==> config.mk <==
export PLATFORM = ihp-sg13g2
export DESIGN_NAME = scsi_xfer_seq
export DESIGN_NICKNAME = d
export VERILOG_FILES = /design/src/rtl/scsi_xfer_seq.sv
export SDC_FILE = /design/constraint.sdc
export NUM_CORES = 1
export LEC_CHECK = 0
export BUFFER_PORTS_ARGS = -buffer_cell sg13g2_buf_2
export CAP_MARGIN = 5
export CORE_AREA = 18 18 81 84
export DETAILED_ROUTE_END_ITERATION = 7
export DIE_AREA = 0 0 99 102
export PLACE_DENSITY_LB_ADDON = 0.08
export SYNTH_ARGS = -nofsm -noshare
export SYNTH_HDL_FRONTEND = slang
export SYNTH_SLANG_ARGS = --single-unit
==> constraint.sdc <==
create_clock -name CLK -period 1.5 [get_ports CLK]
set_input_delay 0.075 -clock CLK [delete_from_list [all_inputs] [get_ports CLK]]
set_output_delay 0.075 -clock CLK [all_outputs]
set_load 0.02 [all_outputs]
==> src/rtl/scsi_xfer_seq.sv <==
// scsi_xfer_seq: SCSI bus-cycle sequencer for CPU register accesses and DREQ-driven DMA byte transfers.
// Ports:
//   CLK, nRST                    clock (rising edge), asynchronous active-low reset
//   CPUREQ, RW                   CPU register access request and direction (1 = read SCSI)
//   DMAENA, DMADIR, DREQ_        DMA enable, direction (1 = SCSI to FIFO), active-low DMA request
//   FIFOFULL, FIFOEMPTY          FIFO flow-control status
//   SCSI_CS, DACK, RE, WE        SCSI-side select/acknowledge and read/write strobes
//   S2CPU, CPU2S, S2F, F2S       data-path steering
//   SET_DSACK, INCBO, INCNI, INCNO  one-cycle completion/increment pulses
//   BO                           current FIFO byte lane
//   BUSY                         sequencer not idle
module scsi_xfer_seq #(
    parameter int SETUP_CYC      = 1,
    parameter int STRB_CYC       = 2,
    parameter int HOLD_CYC       = 1,
    parameter int BYTES_PER_WORD = 4,
    parameter int BO_W           = $clog2(BYTES_PER_WORD)
) (
    input  logic            CLK,
    input  logic            nRST,
    input  logic            CPUREQ,
    input  logic            RW,
    input  logic            DMAENA,
    input  logic            DMADIR,
    input  logic            DREQ_,
    input  logic            FIFOFULL,
    input  logic            FIFOEMPTY,
    output logic            SCSI_CS,
    output logic            DACK,
    output logic            RE,
    output logic            WE,
    output logic            S2CPU,
    output logic            CPU2S,
    output logic            S2F,
    output logic            F2S,
    output logic            SET_DSACK,
    output logic            INCBO,
    output logic            INCNI,
    output logic            INCNO,
    output logic [BO_W-1:0] BO,
    output logic            BUSY
);
    typedef enum logic [2:0] {
        IDLE, CPU_SETUP, CPU_STRB, CPU_HOLD, DMA_SETUP, DMA_STRB, DMA_HOLD
    } state_t;

    localparam logic [3:0] SETUP_LD = 4'(SETUP_CYC - 1);
    localparam logic [3:0] STRB_LD  = 4'(STRB_CYC - 1);
    localparam logic [3:0] HOLD_LD  = 4'(HOLD_CYC - 1);

    state_t     state, state_nx;
    logic [3:0] cnt, cnt_nx;
    logic       cyc_rd, cyc_rd_nx, cyc_dir, cyc_dir_nx;
    logic       last, dma_ok, wrap, cpu, dma;

    assign last   = cnt == 4'd0;
    assign dma_ok = DMAENA & ~DREQ_ & (DMADIR ? ~FIFOFULL : ~FIFOEMPTY);
    assign wrap   = BO == BO_W'(BYTES_PER_WORD - 1);

    always_comb begin
        state_nx   = state;
        cnt_nx     = last ? cnt : cnt - 4'd1;
        cyc_rd_nx  = cyc_rd;
        cyc_dir_nx = cyc_dir;
        case (state)
            IDLE:
                if (CPUREQ) begin
                    state_nx  = CPU_SETUP;
                    cnt_nx    = SETUP_LD;
                    cyc_rd_nx = RW;
                end else if (dma_ok) begin
                    state_nx   = DMA_SETUP;
                    cnt_nx     = SETUP_LD;
                    cyc_dir_nx = DMADIR;
                end
            CPU_SETUP: if (last) begin state_nx = CPU_STRB; cnt_nx = STRB_LD; end
            CPU_STRB:  if (last) begin state_nx = CPU_HOLD; cnt_nx = HOLD_LD; end
            CPU_HOLD:  if (last) state_nx = IDLE;
            DMA_SETUP: if (last) begin state_nx = DMA_STRB; cnt_nx = STRB_LD; end
            DMA_STRB:  if (last) begin state_nx = DMA_HOLD; cnt_nx = HOLD_LD; end
            DMA_HOLD:  if (last) state_nx = IDLE;
            default:   state_nx = IDLE;
        endcase
    end

    always_ff @(posedge CLK or negedge nRST) begin
        if (!nRST) begin
            state   <= IDLE;
            cnt     <= '0;
            cyc_rd  <= 1'b0;
            cyc_dir <= 1'b0;
            BO      <= '0;
        end else begin
            state   <= state_nx;
            cnt     <= cnt_nx;
            cyc_rd  <= cyc_rd_nx;
            cyc_dir <= cyc_dir_nx;
            // A partial word is dropped when DMA is disabled while idle.
            BO      <= INCBO ? (wrap ? '0 : BO + 1'b1) :
                       (state == IDLE && !DMAENA) ? '0 : BO;
        end
    end

    assign cpu       = state inside {CPU_SETUP, CPU_STRB, CPU_HOLD};
    assign dma       = state inside {DMA_SETUP, DMA_STRB, DMA_HOLD};
    assign SCSI_CS   = cpu;
    assign DACK      = dma;
    assign RE        = (state == CPU_STRB & cyc_rd) | (state == DMA_STRB & cyc_dir);
    assign WE        = (state == CPU_STRB & ~cyc_rd) | (state == DMA_STRB & ~cyc_dir);
    assign CPU2S     = cpu & ~cyc_rd;
    assign S2CPU     = cyc_rd & (state == CPU_STRB | state == CPU_HOLD);
    assign F2S       = dma & ~cyc_dir;
    assign S2F       = cyc_dir & (state == DMA_STRB | state == DMA_HOLD);
    assign SET_DSACK = state == CPU_HOLD & last;
    assign INCBO     = state == DMA_HOLD & last;
    assign INCNI     = INCBO & wrap & cyc_dir;
    assign INCNO     = INCBO & wrap & ~cyc_dir;
    assign BUSY      = state != IDLE;
endmodule

==> reports/metrics.cfg, run 1 <==
[worst_setup_path]
path_cells = nor4_2, and4_1, nand3_1, nor2_1, buf_2
cp.required_ns = 1.42
end_kind = primary output
path_max_fanout = 6
r2r_cells = 4
crit_path_top_delay_cell = and4_1
worstPathArrival_ns = 1.20
crit_type = register to primary output
rr_startpoint = cnt[0]
r2r_end = BO[1]
r2r_setup_slack_ns = 0.39
cp-start-kind = register
slowest_delay_ns = 0.28

[final_layout]
antennaDiodeCount = 0
instances_no_fill = 113
final_nets = 123
syn2layout_area_growth_pct = 18.1
final_area_um2 = 1500
final_layout_size_suffix_gt1_frac = 0.265

[detailed_routing]
antenna_left = 0
avgViaCountPerCell = 5.73
drc = 0
wl_um = 2680
num_vias = 647
dr.first_iter.drc_count = 29
dr.pass1.iters = 4
wire_per_inst_um = 23.7

[placed_design]
dp.cells = 109
port_buffers = 23
placed_cell_area_um2 = 1470
dp_hpwl_um = 2190
place.gp.congestion = 0.507

[sta]
tightest_slew_ns = 0.244
setup_violations = 0
rsz0062_at_grt = no
relSlewSlack = 0.903
drv_fanout = 0
tns_ns = 0
min_period_over_period = 0.848
fin_skew_ns = 0.00654
slew_viol_final = 0
period_needed_ns = 1.27
hold_violations = 0
fmax_mhz = 786

[floorplan]
die_width_um = 99
die_h_um = 102
die_area_um2 = 10100
tap_cells = 0
ios = 24
core_area_um2 = 4010
start_util = 0.317
rows = 17

[run]
drv_cap = 0

[hold_path]
hp-class = primary input to register
holdPathEnd = cyc_rd
holdPathStages = 2
hold_start = RW

[cts]
ctsHoldBuffers = 0
cts.reportedPaths.clkPinSlew_ns = 0.07
cts_setup_buffers = 0
cts.repair.resized = 0
cts_tree = done
htreeDepth = 1
clk_latency_ns = 0.17
cts_sinks = 11
cts.root.buffer_cell = buf_2
cts_made_buffers = 3
ctsLongestPathBuffers = 2

[logic_synthesis]
syn-num-nets = 94
yosys-top-cells-area = dfrbpq_1 42%, nor2_1 6.3%, mux2_1 5.7%
synth_largest_area_cell = dfrbpq_1
yosysSeqAreaShare = 0.424
synth.avg_cell_area_um2 = 14.9
synthesis.instances = 85
synth_top_area_frac = 0.424
syn_area_um2 = 1270
ys_ff_latch = 11
ys.warnings.count = 1
ys.flop_type = dfrbpq_1
synthDistinctLibCells = 26

[power_and_ir_drop]
ir_drop_mv = 4.22
total_power_mw = 1.34
power_density_nw_per_um2 = 894
p_leak_nw = 161

[global_routing]
track_usage = 0.0405
grt_pass1_vias = 693
grt_pass1_wl_um = 4420
antenna_found_initial = 0
grt_max_degree = 9
overflow = 0

[outcome]
outcome = completed

through the flow:
| stage | hold slack, ns | util | setup WS, ns |
|---|---|---|---|
| floorplan | 0.172 | - | 0.363 |
| global placement | 0.268 | 0.366 | 0.409 |
| detailed placement | 0.273 | 0.366 | 0.414 |
| CTS | 0.0850 | 0.374 | 0.200 |
| global route | 0.0744 | 0.374 | 0.0752 |
| finish | 0.0876 | 0.374 | 0.228 |
state kept, by name (all words and copies together), names as in the netlist:
signal and cells:
cnt 4, state 3, BO 2, cyc_dir 1, cyc_rd 1
how the worst max path moves through the flow:
stage                start     to  slack, ns  cells past startpoint
CTS                 cnt[0]  INCNI       0.20                      5
global placement    cnt[0]  BO[1]       0.41                      4
finish              cnt[0]  INCNO       0.23                      5
global route        cnt[0]  INCNI       0.08                      5
detailed placement  cnt[0]  BO[1]       0.41                      4
floorplan           cnt[0]  BO[1]       0.36                      5
Yosys cell counts (2+ instances only):
| master | instances |
|---|---|
| dfrbpq_1 | 11 |
| nor2_1 | 11 |
| inv_1 | 10 |
| nor3_1 | 8 |
| o21ai_1 | 8 |
| mux2_1 | 4 |
| nand2_1 | 4 |
| a21oi_1 | 3 |
| a21o_1 | 2 |
| a22oi_1 | 2 |
| and2_1 | 2 |
| buf_1 | 2 |
| mux2_2 | 2 |
| nand2b_1 | 2 |
| nand3_1 | 2 |
| nor2b_1 | 2 |
cells in the final DEF, fill, tap and decap left out, types with 3 or more instances in the layout:
cell type,Yosys,routed
dfrbpq_1,11,11
o21ai_1,8,8
mux2_1,4,4
buf_2,1,26
nor2_1,11,11
a21oi_1,3,3
nor3_1,8,8
buf_1,2,5
nand2_1,4,4
inv_1,10,11
area by class of cell:
class                           count  area (µm²)
Fill cell                         268        2510
Multi-Input combinational cell     60         630
Sequential cell                    11         539
Timing Repair Buffer               28         245
Inverter                           10        54.4
Clock buffer                        3        27.2
Clock inverter                      1        5.44
kinds of logic after synthesis:
family                    count (synthesis)  share of synthesized area
xor gates and xnor gates                  2                     0.0229
DFF                                      11                      0.424
and+or+nand+nor                          36                      0.257
AOI/OAI and AO/OA                        16                      0.127
buffers and inverters                    14                     0.0800
muxes                                     6                     0.0886
power breakdown:
part | internal [mW] | switching [mW]
logic | 0.258 | 0.344
clock network | 0.0421 | 0.0655
registers | 0.542 | 0.0898
total | 0.842 | 0.500
layer usage:
layer   routed length (µm)  global-route usage
Metal5                   0                   0
Metal3                1090              0.0635
Metal4                  11                   0
Metal2                1570               0.102
critical path, delay by kind of cell, from the launching register on:
kind                   cells  cell delay (ns)
flip-flops                 1             0.25
AND/OR/NAND/NOR            4             0.67
buffers and inverters      1             0.11
No activity file was read; power rests on OpenSTA's default activity.
==> run 2, diff against run 1 <==
Settings changed: ABC_AREA set to 1.
Clock period 1.5 ns to 1.3 ns, I/O delays scaled along.
==> run 2 against run 1 <==
- core utilization decreased by 0.23 points
- area after synthesis decreased by 2.1%
- design area fell by 0.60%
- critical path type unchanged
- highest routed layer unchanged
==> reports/metrics.cfg, run 2 <==
[outcome]
outcome = completed  ; unchanged

[logic_synthesis]
muxShareOfSynthArea = 0  ; was 0.0886
synth_top_area_frac = 0.434  ; was 0.424
ys.warnings.count = 1  ; unchanged
synth_commonest_cells = 19 x nand2_1, 14 x inv_1, 11 x dfrbpq_1, 10 x nor2_1, 10 x o21ai_1  ; was 11 x dfrbpq_1, 11 x nor2_1, 10 x inv_1, 8 x nor3_1, 8 x o21ai_1
synthesis.instances = 97  ; was 85
yosysSeqAreaShare = 0.434  ; was 0.424
synthSimpleGateAreaFrac = 0.359  ; was 0.257
syn-num-nets = 106  ; was 94
synth_largest_area_cell = dfrbpq_1  ; unchanged
syn_area_um2 = 1240  ; was 1270 µm²
ys.flop_type = dfrbpq_1  ; unchanged
synth_comb_area_leader = simple AND/OR/NAND/NOR gates  ; unchanged
synth_xor_area_frac = 0.0117  ; was 0.0229
synth_compound_area_frac = 0.128  ; was 0.127
yosys-top-cells-area = dfrbpq_1 43%, nand2_1 11%, o21ai_1 7.3%  ; was dfrbpq_1 42%, nor2_1 6.3%, mux2_1 5.7%
yosysMostFrequentCell = nand2_1
synthDistinctLibCells = 17  ; was 26
ys_ff_latch = 11  ; unchanged
synth.avg_cell_area_um2 = 12.8  ; was 14.9 µm²

[floorplan]
tap_cells = 0  ; unchanged
die_h_um = 102  ; unchanged
ios = 24  ; unchanged
die_area_um2 = 10100  ; unchanged
core_area_um2 = 4010  ; unchanged
rows = 17  ; unchanged
start_util = 0.310  ; was 0.317
die_width_um = 99  ; unchanged

[hold_path]
holdPathStages = 3  ; was 2
hp-class = primary input to register  ; unchanged
hold_start = DMADIR  ; was RW
holdPathEnd = cyc_dir  ; was cyc_rd

[cts]
cts_tree = done  ; unchanged
ctsLongestPathBuffers = 2  ; unchanged
cts.repair.resized = 0  ; unchanged
cts_setup_buffers = 0  ; unchanged
clk_latency_ns = 0.17  ; about the same
cts.root.buffer_cell = buf_2  ; unchanged
cts_sinks = 11  ; unchanged
htreeDepth = 1  ; unchanged
cts_made_buffers = 3  ; unchanged
cts.reportedPaths.clkPinSlew_ns = 0.08  ; was 0.07 ns
ctsHoldBuffers = 0  ; unchanged

[worst_setup_path]
cp.required_ns = 1.24  ; was 1.42 ns
worstPathArrival_ns = 1.08  ; was 1.20 ns
slowest_delay_ns = 0.24  ; was 0.28 ns
path_max_fanout = 6  ; unchanged
rr_startpoint = cnt[0]  ; unchanged
end_kind = primary output  ; unchanged
cp-start-kind = register  ; unchanged
r2r_setup_slack_ns = 0.32  ; was 0.39 ns
path_cells = inv_2, nand3_1, nor2_2, nand2b_1, nor2_1, buf_2  ; was nor4_2, and4_1, nand3_1, nor2_1, buf_2
crit_path_top_delay_cell = dfrbpq_1  ; was and4_1
r2r_cells = 6  ; was 4
r2r_end = state[1]  ; was BO[1]
crit_type = register to primary output  ; unchanged

[detailed_routing]
dr.first_iter.drc_count = 56  ; was 29
wire_per_inst_um = 20.6  ; was 23.7 µm
antenna_left = 0  ; unchanged
num_vias = 670  ; was 647
drc = 0  ; unchanged
wl_um = 2570  ; was 2680 µm
avgViaCountPerCell = 5.36  ; was 5.73
dr.pass1.iters = 4  ; unchanged

[final_layout]
final_cell_mix = 26 x buf_2, 19 x nand2_1, 15 x inv_1  ; was 26 x buf_2, 11 x dfrbpq_1, 11 x inv_1, 11 x nor2_1
final_layout_size_suffix_gt1_frac = 0.280  ; was 0.265
largest_reg_flops = 4  ; unchanged
final_common_cell = buf_2  ; unchanged
regMostFlops = cnt  ; unchanged
syn2layout_area_growth_pct = 20.0  ; was 18.1%
final_nets = 135  ; was 123
top_regs = cnt: 4 flops, state: 3 flops, BO: 2 flops  ; unchanged
antennaDiodeCount = 0  ; unchanged

[placed_design]
place.gp.congestion = 0.489  ; was 0.507
dp_hpwl_um = 2170  ; was 2190 µm
port_buffers = 23  ; unchanged

[sta]
period_needed_ns = 1.15
rsz0062_at_grt = no  ; unchanged
hold_violations = 0  ; unchanged
tightest_slew_ns = 0.230  ; was 0.244 ns
tns_ns = 0  ; unchanged
timing.hold.ws_ns = 0.0706  ; was 0.0876 ns
min_period_over_period = 0.883
relSlewSlack = 0.908  ; was 0.903
slew_viol_final = 0  ; unchanged
fin_skew_ns = 0.00811  ; was 0.00654 ns
drv_fanout = 0  ; unchanged
setup_violations = 0  ; unchanged
fmax_mhz = 871

[run]
drv_cap = 0  ; unchanged

[power_and_ir_drop]
p_leak_nw = 162  ; was 161 nW
ir_drop_mv = 5.69  ; was 4.22 mV
power_density_nw_per_um2 = 1060  ; was 894 nW/µm²

[global_routing]
antenna_found_initial = 0  ; unchanged
grt_pass1_vias = 679  ; was 693
grt_pass1_wl_um = 4070  ; was 4420 µm
overflow = 0  ; unchanged
track_usage = 0.0374  ; was 0.0405
grt_max_degree = 9  ; unchanged

## run 2: changes by cell type after synthesis, moves of 3 or more
cell | previous run | this run
nand2_1 | 4 | 19
inv_1 | 10 | 14
mux2_1 | 4 | 0
nand2_2 | 0 | 4
nand3_1 | 2 | 6
nor3_1 | 8 | 4
a21oi_1 | 3 | 6
## run 2: metrics by stage
step	instances	total power [mW]	cell area [µm²]	util	worst slack (ns)
2_1_floorplan	97	1.24	1240	-	0.384
3_3_place_gp	121	1.49	1460	0.364	0.319
3_5_place_dp	121	1.48	1460	0.364	0.347
4_1_cts	125	1.60	1490	0.372	0.125
5_1_grt	125	1.71	1490	0.372	0.0246
6_report	125	1.58	1490	0.372	0.152
## run 2: worst max path at each step
stage | slack (ns) | end | startpoint
2_1_floorplan | 0.38 | state[0] | state[2]
3_3_place_gp | 0.32 | INCNO | state[0]
3_5_place_dp | 0.35 | state[0] | cnt[0]
4_1_cts | 0.12 | INCNO | state[0]
5_1_grt | 0.02 | INCNO | state[0]
6_report | 0.15 | INCNI | state[0]
## run 2: final cells by class
type | instances | area, µm²
clock buffer | 3 | 27.2
clock inverter | 1 | 5.44
fill | 277 | 2520
inverter | 15 | 83.5
multi-input combinational | 71 | 621
sequential | 11 | 539
timing repair buffer | 24 | 216
## run 2: worst max-delay path, delay by kind of cell, from the launching register on
family        cells  cell delay [ns]
simple gates      4             0.47
buf+inv           2             0.19
flops             1             0.24
## run 2: power by group
group | internal [mW] | switching (mW)
Combinational | 0.266 | 0.443
Sequential | 0.656 | 0.0919
Clock | 0.0487 | 0.0762
Total | 0.971 | 0.611
## run 2: logic make-up after synthesis
kind of cell / count (synthesis)
AOI/OAI and AO/OA: 17
xor gates and xnor gates: 1
buffers and inverters: 15
DFF: 11
and+or+nand+nor: 53
## run 2: per-layer routing
layer	wire length (µm)	up-vias	global-route usage
Metal1	-	370	-
Metal2	1370	286	0.0884
Metal3	1160	14	0.0635
Metal4	39	0	0
Metal5	0	-	0
==> run 3, diff against run 2 <==
Settings changed: PLACE_DENSITY_LB_ADDON 0.08 to not set.
==> run 3 against run 2 <==
- setup slack better by 0.027 ns
- design area unchanged
- power about the same
- clock power decreased by 3%
- critical path depth is the same
- highest routed layer unchanged
- via count fell by 0.30%
- global-route usage is 0.22 points lower
- largest power group unchanged
- sequential power about the same
- first-iteration DRC count up 13%
- routed wire length shrank 3.5%
==> reports/metrics.cfg, run 3 (synthesis gave the netlist of run 2 again) <==
[hold_path]
holdPathStages = 3  ; unchanged
holdPathEnd = cyc_rd  ; was cyc_dir
hold_start = RW  ; was DMADIR
hp-class = primary input to register  ; unchanged

[sta]
tns_ns = 0  ; unchanged
fmax_mhz = 892  ; was 871 MHz
slew_viol_final = 0  ; unchanged
tightest_slew_ns = 0.199  ; was 0.230 ns
period_needed_ns = 1.12  ; was 1.15 ns
setup_violations = 0  ; unchanged
rsz0062_at_grt = no  ; unchanged
min_period_over_period = 0.862  ; was 0.883
relSlewSlack = 0.921  ; was 0.908
fin_skew_ns = 0.00250  ; was 0.00811 ns
postLayoutSetupSlackWorst_ns = 0.179  ; was 0.152 ns
hold_violations = 0  ; unchanged
drv_fanout = 0  ; unchanged

[final_layout]
multi_input_area_um2 = 621  ; unchanged
fill_cells = 281  ; was 277
utilization = 0.372  ; unchanged
final_cell_mix = 26 x buf_2, 19 x nand2_1, 15 x inv_1  ; unchanged
top_regs = cnt: 4 flops, state: 3 flops, BO: 2 flops  ; unchanged
final_common_cell = buf_2  ; unchanged
largest_reg_flops = 4  ; unchanged
final_area_um2 = 1490  ; unchanged
syn2layout_area_growth_pct = 20.0  ; unchanged
regMostFlops = cnt  ; unchanged
antennaDiodeCount = 0  ; unchanged
final_layout_size_suffix_gt1_frac = 0.280  ; unchanged
final_nets = 135  ; unchanged
seq_area_um2 = 539  ; unchanged

[worst_setup_path]
crit_path_top_delay_cell = dfrbpq_1  ; unchanged
rr_startpoint = cnt[0]  ; unchanged
slowest_delay_ns = 0.23  ; was 0.24 ns
crit_type = register to primary output  ; unchanged
r2r_setup_slack_ns = 0.35  ; was 0.32 ns
cp-start-kind = register  ; unchanged
r2r_end = state[2]  ; was state[1]
path_max_fanout = 6  ; unchanged
r2r_cells = 6  ; unchanged
cp.required_ns = 1.24  ; about the same
path_cells = nor3_2, nand2_2, nor2_2, nand2b_1, nor2_1, buf_2  ; was inv_2, nand3_1, nor2_2, nand2b_1, nor2_1, buf_2
end_kind = primary output  ; unchanged
worstPathArrival_ns = 1.06  ; was 1.08 ns

[cts]
cts_setup_buffers = 0  ; unchanged
htreeDepth = 1  ; unchanged
cts_tree = done  ; unchanged
cts.repair.resized = 0  ; unchanged
cts.root.buffer_cell = buf_2  ; unchanged
cts.reportedPaths.clkPinSlew_ns = 0.07  ; was 0.08 ns
clk_latency_ns = 0.16  ; was 0.17 ns
ctsLongestPathBuffers = 2  ; unchanged
cts_sinks = 11  ; unchanged
ctsHoldBuffers = 0  ; unchanged
cts_made_buffers = 3  ; unchanged

[placed_design]
placed_cell_area_um2 = 1460  ; unchanged
port_buffers = 23  ; unchanged
place.gp.congestion = 0.554  ; was 0.489
dp_hpwl_um = 2100  ; was 2170 µm
pre_cts_ws_ns = 0.373  ; was 0.347 ns

[detailed_routing]
wire_per_inst_um = 19.8  ; was 20.6 µm
avgViaCountPerCell = 5.34  ; was 5.36
num_vias = 668  ; was 670
wl_um = 2480  ; was 2570 µm
dr.pass1.iters = 4  ; unchanged
antenna_left = 0  ; unchanged
drc = 0  ; unchanged
dr.first_iter.drc_count = 63  ; was 56

[floorplan]
die_h_um = 102  ; unchanged
die_area_um2 = 10100  ; unchanged
rows = 17  ; unchanged
core_area_um2 = 4010  ; unchanged
start_util = 0.310  ; unchanged
ios = 24  ; unchanged
die_width_um = 99  ; unchanged
tap_cells = 0  ; unchanged

[global_routing]
grt_pass1_vias = 683  ; was 679
grt_max_degree = 9  ; unchanged
grt_pass1_wl_um = 3870  ; was 4070 µm
antenna_found_initial = 0  ; unchanged
overflow = 0  ; unchanged
track_usage = 0.0353  ; was 0.0374

[power_and_ir_drop]
power_density_nw_per_um2 = 1060  ; about the same
ir_drop_mv = 4.27  ; was 5.69 mV
p_leak_nw = 160  ; was 162 nW
total_power_mw = 1.58  ; about the same

[run]
drv_cap = 0  ; unchanged

[outcome]
outcome = completed  ; unchanged

==> run 3: cell counts in the layout (fill, tap and decap cells not counted) <==
No cell type changed its count.
==> run 3: where the power goes <==
part	switching, mW	total (mW)	internal (mW)
sequential	0.0926	0.750	0.657
combinational	0.446	0.712	0.266
clock	0.0721	0.121	0.0485
total	0.610	1.58	0.972
==> run 3: worst max path at each step <==
stage,cells past startpoint,endpoint,slack [ns],startpoint
6_report,6,INCNI,0.18,cnt[0]
5_1_grt,6,INCNO,0.06,cnt[0]
4_1_cts,6,INCNO,0.17,cnt[0]
3_5_place_dp,6,state[0],0.37,cnt[0]
3_3_place_gp,6,state[0],0.35,cnt[0]
2_1_floorplan,6,state[0],0.38,state[2]
==> run 3: layer usage <==
metal | track usage | vias up | wire length [µm]
Metal5 | 0 | - | 0
Metal4 | 0 | 0 | 39
Metal3 | 0.0621 | 15 | 1130
Metal2 | 0.0804 | 283 | 1310
Metal1 | - | 370 | -
==> run 3: cell type report <==
type	count	area share
clock buffer	3	0.0182
clock inverter	1	0.00365
inverter	15	0.0560
multi-input combinational	71	0.416
sequential	11	0.361
timing repair buffer	24	0.145
==> run 3: per-stage QoR <==
stage	hold WS, ns	instances
after floorplan	0.162	97
after global placement	0.244	121
after detailed placement	0.244	121
after CTS	0.0614	125
after global routing	0.0654	125
final	0.0706	125
==> run 3: critical path, delay by kind of cell (launching register included) <==
family                 cells  cell delay (ns)
buffers and inverters      1             0.11
DFF                        1             0.23
and+or+nand+nor            5             0.55
